File: src/rtl/reg_file_mp.sv
// Multi-read-port register file with byte-enabled writes, optional hardwired
// zero entry and a sequential clear engine. Define REGFILE_BYPASS_EN for write-to-read forwarding.
module reg_file_mp #(
    parameter int DATA_W   = 32,
    parameter int ADDR_W   = 5,
    parameter int NUM_RD   = 2,
    parameter int ZERO_REG = 1
) (
    input  logic                     clk,
    input  logic                     reset,
    input  logic [NUM_RD*ADDR_W-1:0] rd_addr,
    output logic [NUM_RD*DATA_W-1:0] rd_data,
    input  logic                     wr_en,
    input  logic [ADDR_W-1:0]        wr_addr,
    input  logic [DATA_W-1:0]        wr_data,
    input  logic [DATA_W/8-1:0]      wr_be,
    input  logic                     clr_req,
    output logic                     ready,
    output logic                     clr_busy
);

    localparam int DEPTH  = 1 << ADDR_W;
    localparam int NBYTES = DATA_W / 8;

    localparam logic [0:0] ST_CLEAR = 1'b0;
    localparam logic [0:0] ST_READY = 1'b1;

    logic [0:0]        r_state;
    logic [ADDR_W-1:0] r_clr_ptr;
    logic [DATA_W-1:0] r_mem [DEPTH];

    logic              w_ready;
    logic              w_clr_last;
    logic              w_wr_accept;
    logic [DATA_W-1:0] w_wr_old;
    logic [DATA_W-1:0] w_wr_merged;

    assign w_ready     = (r_state == ST_READY);
    assign w_clr_last  = (r_clr_ptr == ADDR_W'(DEPTH - 1));
    assign w_wr_accept = w_ready && wr_en && !((ZERO_REG != 0) && (wr_addr == '0));
    assign w_wr_old    = r_mem[wr_addr];

    assign ready    = w_ready;
    assign clr_busy = !w_ready;

    always_comb begin
        w_wr_merged = w_wr_old;
        for (int k = 0; k < NBYTES; k++) begin
            if (wr_be[k]) begin
                w_wr_merged[8*k +: 8] = wr_data[8*k +: 8];
            end
        end
    end

    // Clear walks every entry once; a clear request while already clearing is ignored.
    always_ff @(posedge clk or posedge reset) begin
        if (reset) begin
            r_state   <= ST_CLEAR;
            r_clr_ptr <= '0;
        end else if (r_state == ST_CLEAR) begin
            r_clr_ptr <= r_clr_ptr + ADDR_W'(1);
            if (w_clr_last) begin
                r_state <= ST_READY;
            end
        end else if (clr_req) begin
            r_state   <= ST_CLEAR;
            r_clr_ptr <= '0;
        end
    end

    always_ff @(posedge clk) begin
        if (!w_ready) begin
            r_mem[r_clr_ptr] <= '0;
        end else if (w_wr_accept) begin
            r_mem[wr_addr] <= w_wr_merged;
        end
    end

    for (genvar g = 0; g < NUM_RD; g++) begin : g_rd
        logic [ADDR_W-1:0] w_addr;
        logic [DATA_W-1:0] w_data;

        assign w_addr = rd_addr[g*ADDR_W +: ADDR_W];

        // Zero masking and the clearing state override any forwarded value.
        always_comb begin
            w_data = r_mem[w_addr];
`ifdef REGFILE_BYPASS_EN
            if (w_ready && wr_en && (w_addr == wr_addr)) begin
                w_data = w_wr_merged;
            end
`endif
            if (!w_ready || ((ZERO_REG != 0) && (w_addr == '0))) begin
                w_data = '0;
            end
        end

        assign rd_data[g*DATA_W +: DATA_W] = w_data;
    end

endmodule
File: config.mk
export PLATFORM = asap7
export DESIGN_NAME = reg_file_mp
export DESIGN_NICKNAME = d
export VERILOG_FILES = /design/src/rtl/reg_file_mp.sv
export SDC_FILE = /design/constraint.sdc
export NUM_CORES = 1
export LEC_CHECK = 0
export ABC_CLOCK_PERIOD_IN_PS = 840
export BUFFER_PORTS_ARGS = -buffer_cell BUFx2_ASAP7_75t_R
export CORE_ASPECT_RATIO = 1.75
export CORE_MARGIN = 2
export CORE_UTILIZATION = 65
export CORNER = TC
export DETAILED_ROUTE_END_ITERATION = 12
export GPL_ROUTABILITY_DRIVEN = 0
export PLACE_DENSITY = 0.87
export SLEW_MARGIN = 20
export SYNTH_ARGS = -nofsm -noshare
export SYNTH_HDL_FRONTEND = slang
export SYNTH_SLANG_ARGS = --single-unit
File: constraint.sdc
# times in ps, capacitances in fF
create_clock -name clk -period 840 [get_ports clk]
set_input_delay 168 -clock clk [delete_from_list [all_inputs] [get_ports clk]]
set_output_delay 168 -clock clk [all_outputs]
set_load 1 [all_outputs]
### After elaboration in Yosys (flattened, before gate mapping)

Memories as Yosys holds them, arrays and structs flattened.
Index checks and enable logic that the tools add are counted.

| cells by class | value |
|---|---|
| add/sub/neg operators | 1 |
| multipliers | 0 |
| div/mod/pow operators | 0 |
| order comparisons | 0 |
| eq/ne operators | 6 |
| shift-type cells | 0 |
| mux-type cells | 18 |
| bitwise gates (word level) | 0 |
| reduce and logical (&&, ||, !) cells | 14 |

Operators by type and width:

| cell | number |
|---|---|
| 2-to-1 mux 32 bit | 3 |
| 2-to-1 mux 8 bit | 4 |
| OR reduction 32 bit | 1 |
| logical NOT 5 bit | 3 |
| 2-to-1 mux 5 bit | 3 |
| AND reduction 2 bit | 4 |
| 2-to-1 mux 1 bit | 7 |
| adder 5 x 1 -> 5 bit, second input constant | 1 |
| == test 5 bit, second input constant | 1 |
| 2-to-1 mux 4 bit | 1 |
| inequality test 1 bit, second input constant | 4 |
| logical AND 1 bit | 2 |
| logical NOT 1 bit | 2 |
| logical OR 1 bit | 2 |
| inequality test 2 bit, second input constant | 1 |

| storage, ports and cells | value |
|---|---|
| register bits after elaboration | 6 |
| latch bits | 0 |
| RAM bits | 1024 |
| ROM bits | 0 |
| logic and storage cells | 42 |
| memories | 1 |

Memories:

| memory | words | bits a word | read ports | clocked after memory_dff | wr ports | RTL line | text |
|---|---|---|---|---|---|---|---|
| r_mem | 32 | 32 | 2 | 0 | 1 | 30 | `logic [DATA_W-1:0] r_mem [DEPTH];` |

### Depth between registers and ports, before layout

Gate-level depths: netlist of run 1.

| depth | value |
|---|---|
| depth after elaboration | 9 |
| mapped depth | 12 |
| gate-level depth less buffers | 6 |

### Least setup slack after synthesis of run 1

OpenSTA, ideal clock, no wires.

| path | value |
|---|---|
| path kind | input -> output |
| start | input port rd_addr[0] |
| end | output port rd_data[30] |
| arrival time | 434.4 ps |
| slack | 237.6 ps |
| stages on the path | 8 |
| buffers on the path | 5 |
| path through | BUFx2 -> BUFx2 -> BUFx2 -> BUFx2 -> BUFx3 -> OA211x2 -> OA211x2 -> OA33x2 |

| on the way | value |
|---|---|
| word-level cells in the longest chain between the ends | 3 |
| elaborated cells on any way between the ends | 4 |

RTL lines:

| what | RTL line | text |
|---|---|---|
| start: declaration | 11 | `input logic [NUM_RD*ADDR_W-1:0] rd_addr,` |
| parallel branches: the longest is 2 deep, another holds memory read (32 x 32 bit) | -- |  |
| 2-to-1 mux 32 bit (*) | 93 | `if (!w_ready \|\| ((ZERO_REG != 0) && (w_addr == '0))) begin` |
| end: declaration | 12 | `output logic [NUM_RD*DATA_W-1:0] rd_data,` |

Every way passes the cells marked *.

### Final worst setup path of run 1

| path | value |
|---|---|
| start | input port rd_addr[1] |
| end | output port rd_data[18] |

Same word-level chain as after synthesis.

==> run metrics, run 1 <==
synth-to-layout area growth=-1.02%; min-delay src=r_mem[0][28]$_DFFE_PP_; I/O Buffers=120; worst path required time=roughly 670 ps; MaxCap Viol Count=0; Clock transition at path regs=roughly 19 ps; setup slack after layout=around 71 ps; Wirelength per Cell=between 3 and 4 um; main flop type after synthesis=DFFHQNx1; dpl cells=roughly 7500; Slew Limit Fails=0; Async SR Flop Fraction=0.583%; Unique masters post-synth=32; largest cells by area after synthesis=DFFHQNx1 (33%), NAND2x1 (18%), OA21x2 (13%); CORE AREA=~1400 um2; total iterations of the first detailed-routing run=6; Tot GR Track Use=around 16%; vias in the first global route=around 61000; R2R Path Start=ready$_DFF_PP0_; critical path class=input port to output port; die area=about 1700 um2; clock root cell=BUFx16f; NetSw=approximately 0.0027 W; Seq/Total Area, Yosys=between 30% and 40%; #FFs+latches synth=approximately 1000; first-pass GRT wire length=between 30000 and 40000 um; Skew-Pair Late Insertion Delay=between 90 and 100 ps; Die H=approximately 54 um; fraction of layout cells with a size suffix above 1=36.5%; clock share of power=15.6%; CP Capture Type=output port; total gr overflow=0; Max Freq=roughly 1.3 GHz; maximum number of pins on one net before global-route repair=approximately 130; TritonCTS clock tree=done; critical path peak fanout=76; max_slew headroom=10.6%; DP HPWL=16600 um; final layout net count=between 7000 and 8000; Reg2Reg Depth=6; Setup Skew=between 10 and 15 ps; CTS H-tree lvls=2; Final ANT Viol Nets=0; Worst Hold Path EP=r_mem[0][28]$_DFFE_PP_; most common library cells after synthesis=NAND2x1 (1885), OA21x2 (1121), DFFHQNx1 (1024); final setup fails=0; Worst Tran Pin Value=286 ps; pre-CTS setup slack=116 ps; Iteration-0 DRC Markers=2046; P per Cell Area=around 9100 nW/um2; fin util=64.7%; min Tclk post-route=roughly 770 ps; internal power=roughly 0.0056 W; power share of the combinational group=between 40% and 50%; post-route insts no fill=approximately 7600; cell taking the most area after synthesis=DFFHQNx1; worst hold path type=flip-flop to flip-flop; WL final=24900 um; vias per cell=slightly above 9; CTS sink count=1030; r2r setup slk=254 ps; VDD IR max=~3800 uV; setup TNS=0 ps; via total after detailed routing=69121; Tcrit/Tclk final=91.6%; sequential power share=44.1%; Syn Area/Cell=around 0.12 um2; reg2reg end=r_mem[13][15]$_DFFE_PP_; LEAKAGE=752 nW; hold-fix buffer count after cts=0; n_diodes=0; Crit path arrival time=around 600 ps; synthesized area=914 um2; starting density of the core=around 65%; cell with the most instances after synthesis=NAND2x1; Hold Path Cell Cnt=1; die width=32.3 um; element type at the critical path start=input port; Yosys warning count=1; unrepaired setup endpoints after global routing=no; DRC violations left=0; CTS resizes=0; Mapped Cells=7663; status=finished, final reports clean; Synth top area share=32.7%; CTS Buf Count=50; IO Pins=121; clock tree buffer depth=3; FP Rows=approximately 180; # Post-CTS Setup Buffers=0; Sw Ratio=32.4%; final hold viol count=0
[power groups by stage]
stage	Combinational (W)	Clock, W	Sequential, W
after global placement	0.00320	0	0.00366
after detailed placement	0.00325	0	0.00367
after CTS	0.00328	0.00128	0.00362
final	0.00332	0.00129	0.00363
after floorplan	0.00310	0	0.00359
after global routing	0.00344	0.00131	0.00367
[cell usage in the layout (no fill, tap or decap), drive strengths merged, types with 19 or more instances in the layout]
| master | n |
|---|---|
| NAND2 | 1885 |
| OA21 | 1121 |
| DFFHQN | 1024 |
| OA211 | 856 |
| INV | 581 |
| AO21 | 461 |
| OR3 | 307 |
| BUF | 297 |
| AND2 | 204 |
| NOR2 | 54 |
| OR2 | 52 |
| OR4 | 49 |
| AOI21 | 42 |
| AND3 | 33 |
| OA33 | 25 |
| OAI21 | 24 |
| AO33 | 24 |
| AND4 | 24 |
| AO32 | 22 |
| NAND3 | 19 |
[final cells by class]
cell class | count | area (um2)
clock buffer | 73 | 27.7
clock inverter | 19 | 2.46
fill | 6997 | 493
inverter | 565 | 25.0
multi-input combinational | 5260 | 513
sequential | 1030 | 301
tap | 458 | 13.4
tie | 6 | 0.262
timing repair buffer | 224 | 22.3
[worst max path at each step]
| stage | slack (ps) | to | from | cells after the start |
|---|---|---|---|---|
| 2_1_floorplan | 238 | rd_data[30] | rd_addr[0] | 8 |
| 3_3_place_gp | 110 | rd_data[27] | rd_addr[1] | 9 |
| 3_5_place_dp | 116 | rd_data[27] | rd_addr[1] | 9 |
| 4_1_cts | 118 | rd_data[27] | rd_addr[1] | 9 |
| 5_1_grt | 74 | rd_data[18] | rd_addr[1] | 9 |
| 6_report | 71 | rd_data[18] | rd_addr[1] | 9 |
[per-layer routing]
metal	up-vias	part of all wire (%)	wire (um)	GRT usage [%]
M1	24860	-	-	-
M2	37000	26	6430	32.2
M3	6286	51	12800	36.2
M4	922	16	3910	4.01
M5	36	6.7	1670	6.79
M6	17	0.084	21	0.0249
M7	-	0.40	100	0.546
[metrics by stage]
stage	total power, W	hold WS (ps)	area (um2)
6_report	0.00823	54.5	905
5_1_grt	0.00842	56.1	905
4_1_cts	0.00818	54.8	905
3_5_place_dp	0.00693	54.6	874
3_3_place_gp	0.00686	54.6	874
2_1_floorplan	0.00669	52.8	914
[worst max-delay path, stage by stage]
cell	delay [ps]
BUFx8	36
INVx4	50
BUFx24	47
OA211x2	80
OR3x1	29
OA211x2	36
AO21x1	23
AO32x1	35
BUFx2	26
[logic make-up after synthesis]
family | Yosys count | synth area share, %
AOI/OAI and AO/OA | 2621 | 30.5
xor gates and xnor gates | 2 | 0.0351
buffers and inverters | 1372 | 11.0
DFF | 1030 | 32.9
other | 1 | 0.00478
and+or+nand+nor | 2637 | 25.5
[flip-flops by register name, indices dropped and copies added, names as in the netlist]
| register | count |
|---|---|
| r_mem | 1024 |
| r_clr_ptr | 5 |
| ready | 1 |
No activity file was read; power rests on OpenSTA's default activity.
==> run 2, diff against run 1 <==
--- a/config.mk
+++ b/config.mk
@@ -7,13 +7,13 @@
 export LEC_CHECK = 0
 export ABC_CLOCK_PERIOD_IN_PS = 840
 export BUFFER_PORTS_ARGS = -buffer_cell BUFx2_ASAP7_75t_R
-export CORE_ASPECT_RATIO = 1.75
+export CORE_ASPECT_RATIO = 1.1
 export CORE_MARGIN = 2
-export CORE_UTILIZATION = 65
+export CORE_UTILIZATION = 32
 export CORNER = TC
 export DETAILED_ROUTE_END_ITERATION = 12
 export GPL_ROUTABILITY_DRIVEN = 0
-export PLACE_DENSITY = 0.87
+export PLACE_DENSITY = 0.52
 export SLEW_MARGIN = 20
 export SYNTH_ARGS = -nofsm -noshare
 export SYNTH_HDL_FRONTEND = slang
==> run metrics, run 2 (same netlist as run 1, synthesis figures left out) <==
CP Capture Type=output port; sequential power share=43.1% (-1.0 points); post-route insts no fill=7851 (+2.8%); DRC violations left=0 (unchanged); power share of the combinational group=39.7% (-0.6 points); Slew Limit Fails=0 (unchanged); min Tclk post-route=850 ps (+81.1 ps); dpl cells=7734 (+2.6%); Die H=60.1 um (+12%); total gr overflow=0 (unchanged); max_slew headroom=18.6% (+8.0 points); VDD IR max=2580 uV (-32%); Crit path arrival time=682 ps (+81 ps); via total after detailed routing=70637 (+2.2%); flip-flop count of the largest register after layout=1024 (unchanged); CTS Buf Count=60 (+20%); first-pass GRT wire length=40400 um (+14%); synth-to-layout area growth=0.474%; max incr delay on CP=67 ps (-12 ps); DRT M2 WL=11600 um (+81%); M3 routed WL=14300 um (+12%); clock tree buffer depth=3 (unchanged); TritonCTS clock tree=done; post-route cell area=919 um2 (+1.5%); CP max-delay cell=BUFx24; vias per cell=9.00 (-0.62%); Reg2Reg Depth=7 (+1); P per Cell Area=9150 nW/um2 (+0.54%); Worst Tran Pin Value=261 ps (-25.5 ps); reg2reg end=r_mem[29][31]$_DFFE_PP_; placed standard-cell area=882 um2 (+0.82%); r2r setup slk=227 ps (-27 ps); Sw Ratio=32.2% (-0.23 points); Hold Path Cell Cnt=1 (unchanged); Max Freq=1.18 GHz (-9.5%); fin util=32.3% (-32 points); CTS resizes=0 (unchanged); IO Pins=121 (unchanged); unrepaired setup endpoints after global routing=no; n_diodes=0 (unchanged); FP Rows=207 (+13%); worst path required time=672 ps (about the same); R2R Path Start=ready$_DFF_PP0_; Skew-Pair Late Insertion Delay=104 ps (+6 ps); die width=55.0 um (+70%); Setup Skew=10.8 ps (-1.42 ps); commonest non-fill, non-tap cell in the layout=NAND2x1; setup slack after layout=-10.5 ps (-81.1 ps); Iteration-0 DRC Markers=1520 (-26%); internal power=0.00570 W (+2.4%); final layout net count=7234 (+0.58%); critical path peak fanout=69 (-9.2%); Wirelength per Cell=3.78 um (+16%); element type at the critical path start=input port; critical path class=input port to output port; WL final=29700 um (+19%); status=finished, violations left; LEAKAGE=766 nW (+1.8%); I/O Buffers=120 (unchanged); total iterations of the first detailed-routing run=4 (-2); clock root cell=BUFx16f; Reg with most FFs=r_mem; CTS H-tree lvls=2 (unchanged); final setup fails=1 (+1); critical-path cell list=BUFx8, BUFx10, BUFx24, BUFx24, OA211x2, OR3x1, AO21x1, AND4x1, BUFx2; fraction of layout cells with a size suffix above 1=36.9% (+0.45 points); setup TNS=-10.5 ps (-10.5 ps); die area=3300 um2 (+90%); min-delay src=r_mem[0][1]$_DFFE_PP_; CTS sink count=1030 (unchanged); M4 wire len=3090 um (-21%); vias in the first global route=57465 (-5.1%); # Post-CTS Setup Buffers=0 (unchanged); final hold viol count=0 (unchanged); Clock transition at path regs=15 ps (-4 ps); NetSw=0.00270 W (+1.3%); most used cell, CP=BUFx24; hold-fix buffer count after cts=0 (unchanged); DP HPWL=19100 um (+15%); failing checks=negative setup slack; CORE AREA=2840 um2 (+100%); Final ANT Viol Nets=0 (unchanged); most frequent cells in the layout=NAND2x1 (1885), OA21x2 (1121), DFFHQNx1 (1024); maximum number of pins on one net before global-route repair=155 (+21%); Worst Hold Path EP=r_mem[0][1]$_DFFE_PP_; pre-CTS setup slack=99.1 ps (-17.1 ps); starting density of the core=32.2% (-33 points); Tcrit/Tclk final=101% (+9.7 points); MaxCap Viol Count=0 (unchanged); Tot GR Track Use=10.2% (-6.2 points); clock share of power=17.2% (+1.6 points); worst hold path type=flip-flop to flip-flop
[run 2: changes by cell type in the layout (fill, tap and decap cells not counted), sizes merged]
cell / delta
INV: +3
BUF: +51
CKINVDC: -3
[run 2: how the worst max path moves through the flow]
stage	from	endpoint	slack, ps	depth (start not counted)
final	rd_addr[6]	rd_data[60]	-10	9
after CTS	rd_addr[6]	rd_data[61]	64	8
after detailed placement	rd_addr[6]	rd_data[46]	99	9
after global routing	rd_addr[6]	rd_data[60]	12	9
after global placement	rd_addr[6]	rd_data[46]	98	9
after floorplan	rd_addr[0]	rd_data[30]	238	8
[run 2: cell type report]
| class | count | area, um2 |
|---|---|---|
| multi-input combinational | 5260 | 513 |
| tap | 623 | 18.2 |
| fill | 13064 | 1920 |
| inverter | 565 | 25.0 |
| tie | 6 | 0.262 |
| timing repair buffer | 256 | 26.9 |
| clock buffer | 92 | 32.6 |
| sequential | 1030 | 301 |
| clock inverter | 19 | 1.72 |
[run 2: layer usage]
| layer | vias to the layer above | global-route usage [%] | part of all wire [%] |
|---|---|---|---|
| M5 | 2 | 1.51 | 2.1 |
| M1 | 24953 | - | - |
| M3 | 4668 | 21.0 | 48 |
| M7 | - | 0 | 0.013 |
| M6 | 2 | 0 | 0 |
| M2 | 40693 | 24.2 | 39 |
| M4 | 319 | 2.82 | 10 |
[run 2: critical path, delay by kind of cell]
family | cells | cell delay (ps)
compound gates | 2 | 94
buf+inv | 5 | 225
simple gates | 2 | 72
[run 2: power by group through the flow]
| stage | combinational [W] | sequential, W | clock, W |
|---|---|---|---|
| 3_5_place_dp | 0.00329 | 0.00367 | 0 |
| 6_report | 0.00334 | 0.00362 | 0.00144 |
| 2_1_floorplan | 0.00310 | 0.00359 | 0 |
| 4_1_cts | 0.00331 | 0.00362 | 0.00145 |
| 5_1_grt | 0.00348 | 0.00367 | 0.00149 |
| 3_3_place_gp | 0.00327 | 0.00367 | 0 |
[run 2: through the flow]
stage	total power, W	hold WS [ps]
global route	0.00864	56.8
CTS	0.00839	54.9
global placement	0.00694	54.7
floorplan	0.00669	52.8
detailed placement	0.00696	54.5
finish	0.00840	54.9
==> run 3, diff against run 2 <==
--- a/config.mk
+++ b/config.mk
@@ -9,11 +9,12 @@
 export BUFFER_PORTS_ARGS = -buffer_cell BUFx2_ASAP7_75t_R
 export CORE_ASPECT_RATIO = 1.1
 export CORE_MARGIN = 2
-export CORE_UTILIZATION = 32
+export CORE_UTILIZATION = 39
 export CORNER = TC
 export DETAILED_ROUTE_END_ITERATION = 12
 export GPL_ROUTABILITY_DRIVEN = 0
-export PLACE_DENSITY = 0.52
+export PLACE_DENSITY = 0.59
+export SKIP_LAST_GASP = 1
 export SLEW_MARGIN = 20
 export SYNTH_ARGS = -nofsm -noshare
 export SYNTH_HDL_FRONTEND = slang
==> run metrics, run 3 (same netlist as run 1, synthesis figures left out) <==
status=finished, final reports clean; via total after detailed routing=70294 (-0.49%); TritonCTS clock tree=done; I/O Buffers=120 (unchanged); starting density of the core=39.3% (+7.2 points); CP max-delay cell=AND3x1; CP Capture Type=output port; Reg with most FFs=r_mem; max_slew headroom=22.1% (+3.6 points); Worst Tran Pin Value=249 ps (-11.4 ps); element type at the critical path start=flip-flop; clock tree buffer depth=3 (unchanged); worst hold path type=flip-flop to flip-flop; Max Freq=1.28 GHz (+8.9%); Slew Limit Fails=0 (unchanged); synth-to-layout area growth=-0.606%; critical path class=flip-flop to output port; Iteration-0 DRC Markers=1654 (+8.8%); power share of the combinational group=40.2% (+0.5 points); M3 routed WL=13600 um (-4.7%); CTS resizes=0 (unchanged); internal power=0.00561 W (-1.6%); commonest non-fill, non-tap cell in the layout=NAND2x1; maximum number of pins on one net before global-route repair=110 (-29%); dpl cells=7583 (-2.0%); critical path peak fanout=14 (-80%); most used cell, CP=BUFx3; first-pass GRT wire length=38500 um (-4.8%); hold-fix buffer count after cts=0 (unchanged); Crit path arrival time=613 ps (-69 ps); n_diodes=0 (unchanged); CTS H-tree lvls=2 (unchanged); LEAKAGE=757 nW (-1.2%); DRT M2 WL=10300 um (-12%); unrepaired setup endpoints after global routing=no; IO Pins=121 (unchanged); Die H=54.8 um (-8.8%); total iterations of the first detailed-routing run=5 (+1); total gr overflow=0 (unchanged); Wirelength per Cell=3.62 um (-4.0%); min Tclk post-route=781 ps (-69.4 ps); P per Cell Area=9100 nW/um2 (-0.53%); vias per cell=9.15 (+1.7%); final hold viol count=0 (unchanged); CORE AREA=2330 um2 (-18%); Final ANT Viol Nets=0 (unchanged); Clock transition at path regs=17 ps (+2 ps); die width=50.2 um (-8.7%); CTS sink count=1030 (unchanged); flip-flop count of the largest register after layout=1024 (unchanged); clock root cell=BUFx16f; CTS Buf Count=56 (-6.7%); final layout net count=7229 (-0.069%); Skew-Pair Late Insertion Delay=103 ps (about the same); WL final=27900 um (-6.1%); sequential power share=43.9% (+0.8 points); CP delay by family, top=buffers and inverters; fraction of layout cells with a size suffix above 1=36.8% (-0.096 points); Tcrit/Tclk final=93.0% (-8.3 points); die area=2750 um2 (-17%); critical-path cell list=INVx1, BUFx3, AND3x1, BUFx3, AO33x2, BUFx2; Tot GR Track Use=11.5% (+1.3 points); VDD IR max=4090 uV (+59%); # Post-CTS Setup Buffers=0 (unchanged); Sw Ratio=32.1% (about the same); max incr delay on CP=120 ps (+53 ps); NetSw=0.00266 W (-1.7%); M4 wire len=3350 um (+8.3%); CP bufs+invs=4 (-1); vias in the first global route=57590 (+0.22%); worst path required time=672 ps (about the same); setup TNS=0 ps (+10.5 ps); DRC violations left=0 (unchanged); DP HPWL=17700 um (-7.3%); Setup Skew=12.9 ps (+2.12 ps); clock share of power=16.0% (-1.2 points); MaxCap Viol Count=0 (unchanged); post-route insts no fill=7685 (-2.1%); FP Rows=187 (-9.7%); most frequent cells in the layout=NAND2x1 (1885), OA21x2 (1121), DFFHQNx1 (1024); final setup fails=0 (-1)
run 3: worst paths after layout:
kind | from | end | slack (ps) | depth (start not counted)
hold reg to reg | r_mem[0][18]$_DFFE_PP_ | r_mem[0][18]$_DFFE_PP_ | 55 | 1
max in group asynchronous | reset | r_clr_ptr[4]$_DFFE_PP0P_ | 732 | 2
hold / removal | r_mem[0][18]$_DFFE_PP_ | r_mem[0][18]$_DFFE_PP_ | 55 | 1
setup reg to reg | ready$_DFF_PP0_ | r_mem[29][23]$_DFFE_PP_ | 248 | 6
min in group asynchronous | reset | r_clr_ptr[3]$_DFFE_PP0P_ | 86 | 2
setup / recovery | ready$_DFF_PP0_ | rd_data[11] | 59 | 6
run 3: per-layer routing:
metal	up-vias	track usage (%)	share of wire, %
M5	0	1.68	2.1
M6	0	0	0
M7	-	0	0
M4	398	3.32	12
M3	5158	23.9	49
M1	24937	-	-
M2	39801	26.6	37
run 3: power groups by stage:
stage	registers, W	clock network (W)	logic [W]
6_report	0.00363	0.00132	0.00332
2_1_floorplan	0.00359	0	0.00310
3_3_place_gp	0.00367	0	0.00325
5_1_grt	0.00367	0.00137	0.00346
3_5_place_dp	0.00367	0	0.00328
4_1_cts	0.00363	0.00133	0.00330
run 3: layout make-up:
cell class,count,area (um2)
fillers,11137,1420
multi-input cells,5260,513
flip-flops and latches,1030,301
clock buffers,92,30.0
repair buffers,255,25.3
inverters,565,25.0
well taps,468,13.6
clock inverters,9,0.656
tie cells,6,0.262
run 3: metrics by stage:
step           setup WS [ps]  cell area [um2]  total power (W)  hold WS [ps]  utilization, %
2_1_floorplan            238              914          0.00669          52.8               -
3_3_place_gp            98.3              876          0.00693          54.6            37.7
3_5_place_dp             112              878          0.00695          54.5            37.7
4_1_cts                 54.7              908          0.00825          54.9            39.1
5_1_grt                 40.0              909          0.00850          56.6            39.1
6_report                58.9              909          0.00827          54.6            39.1
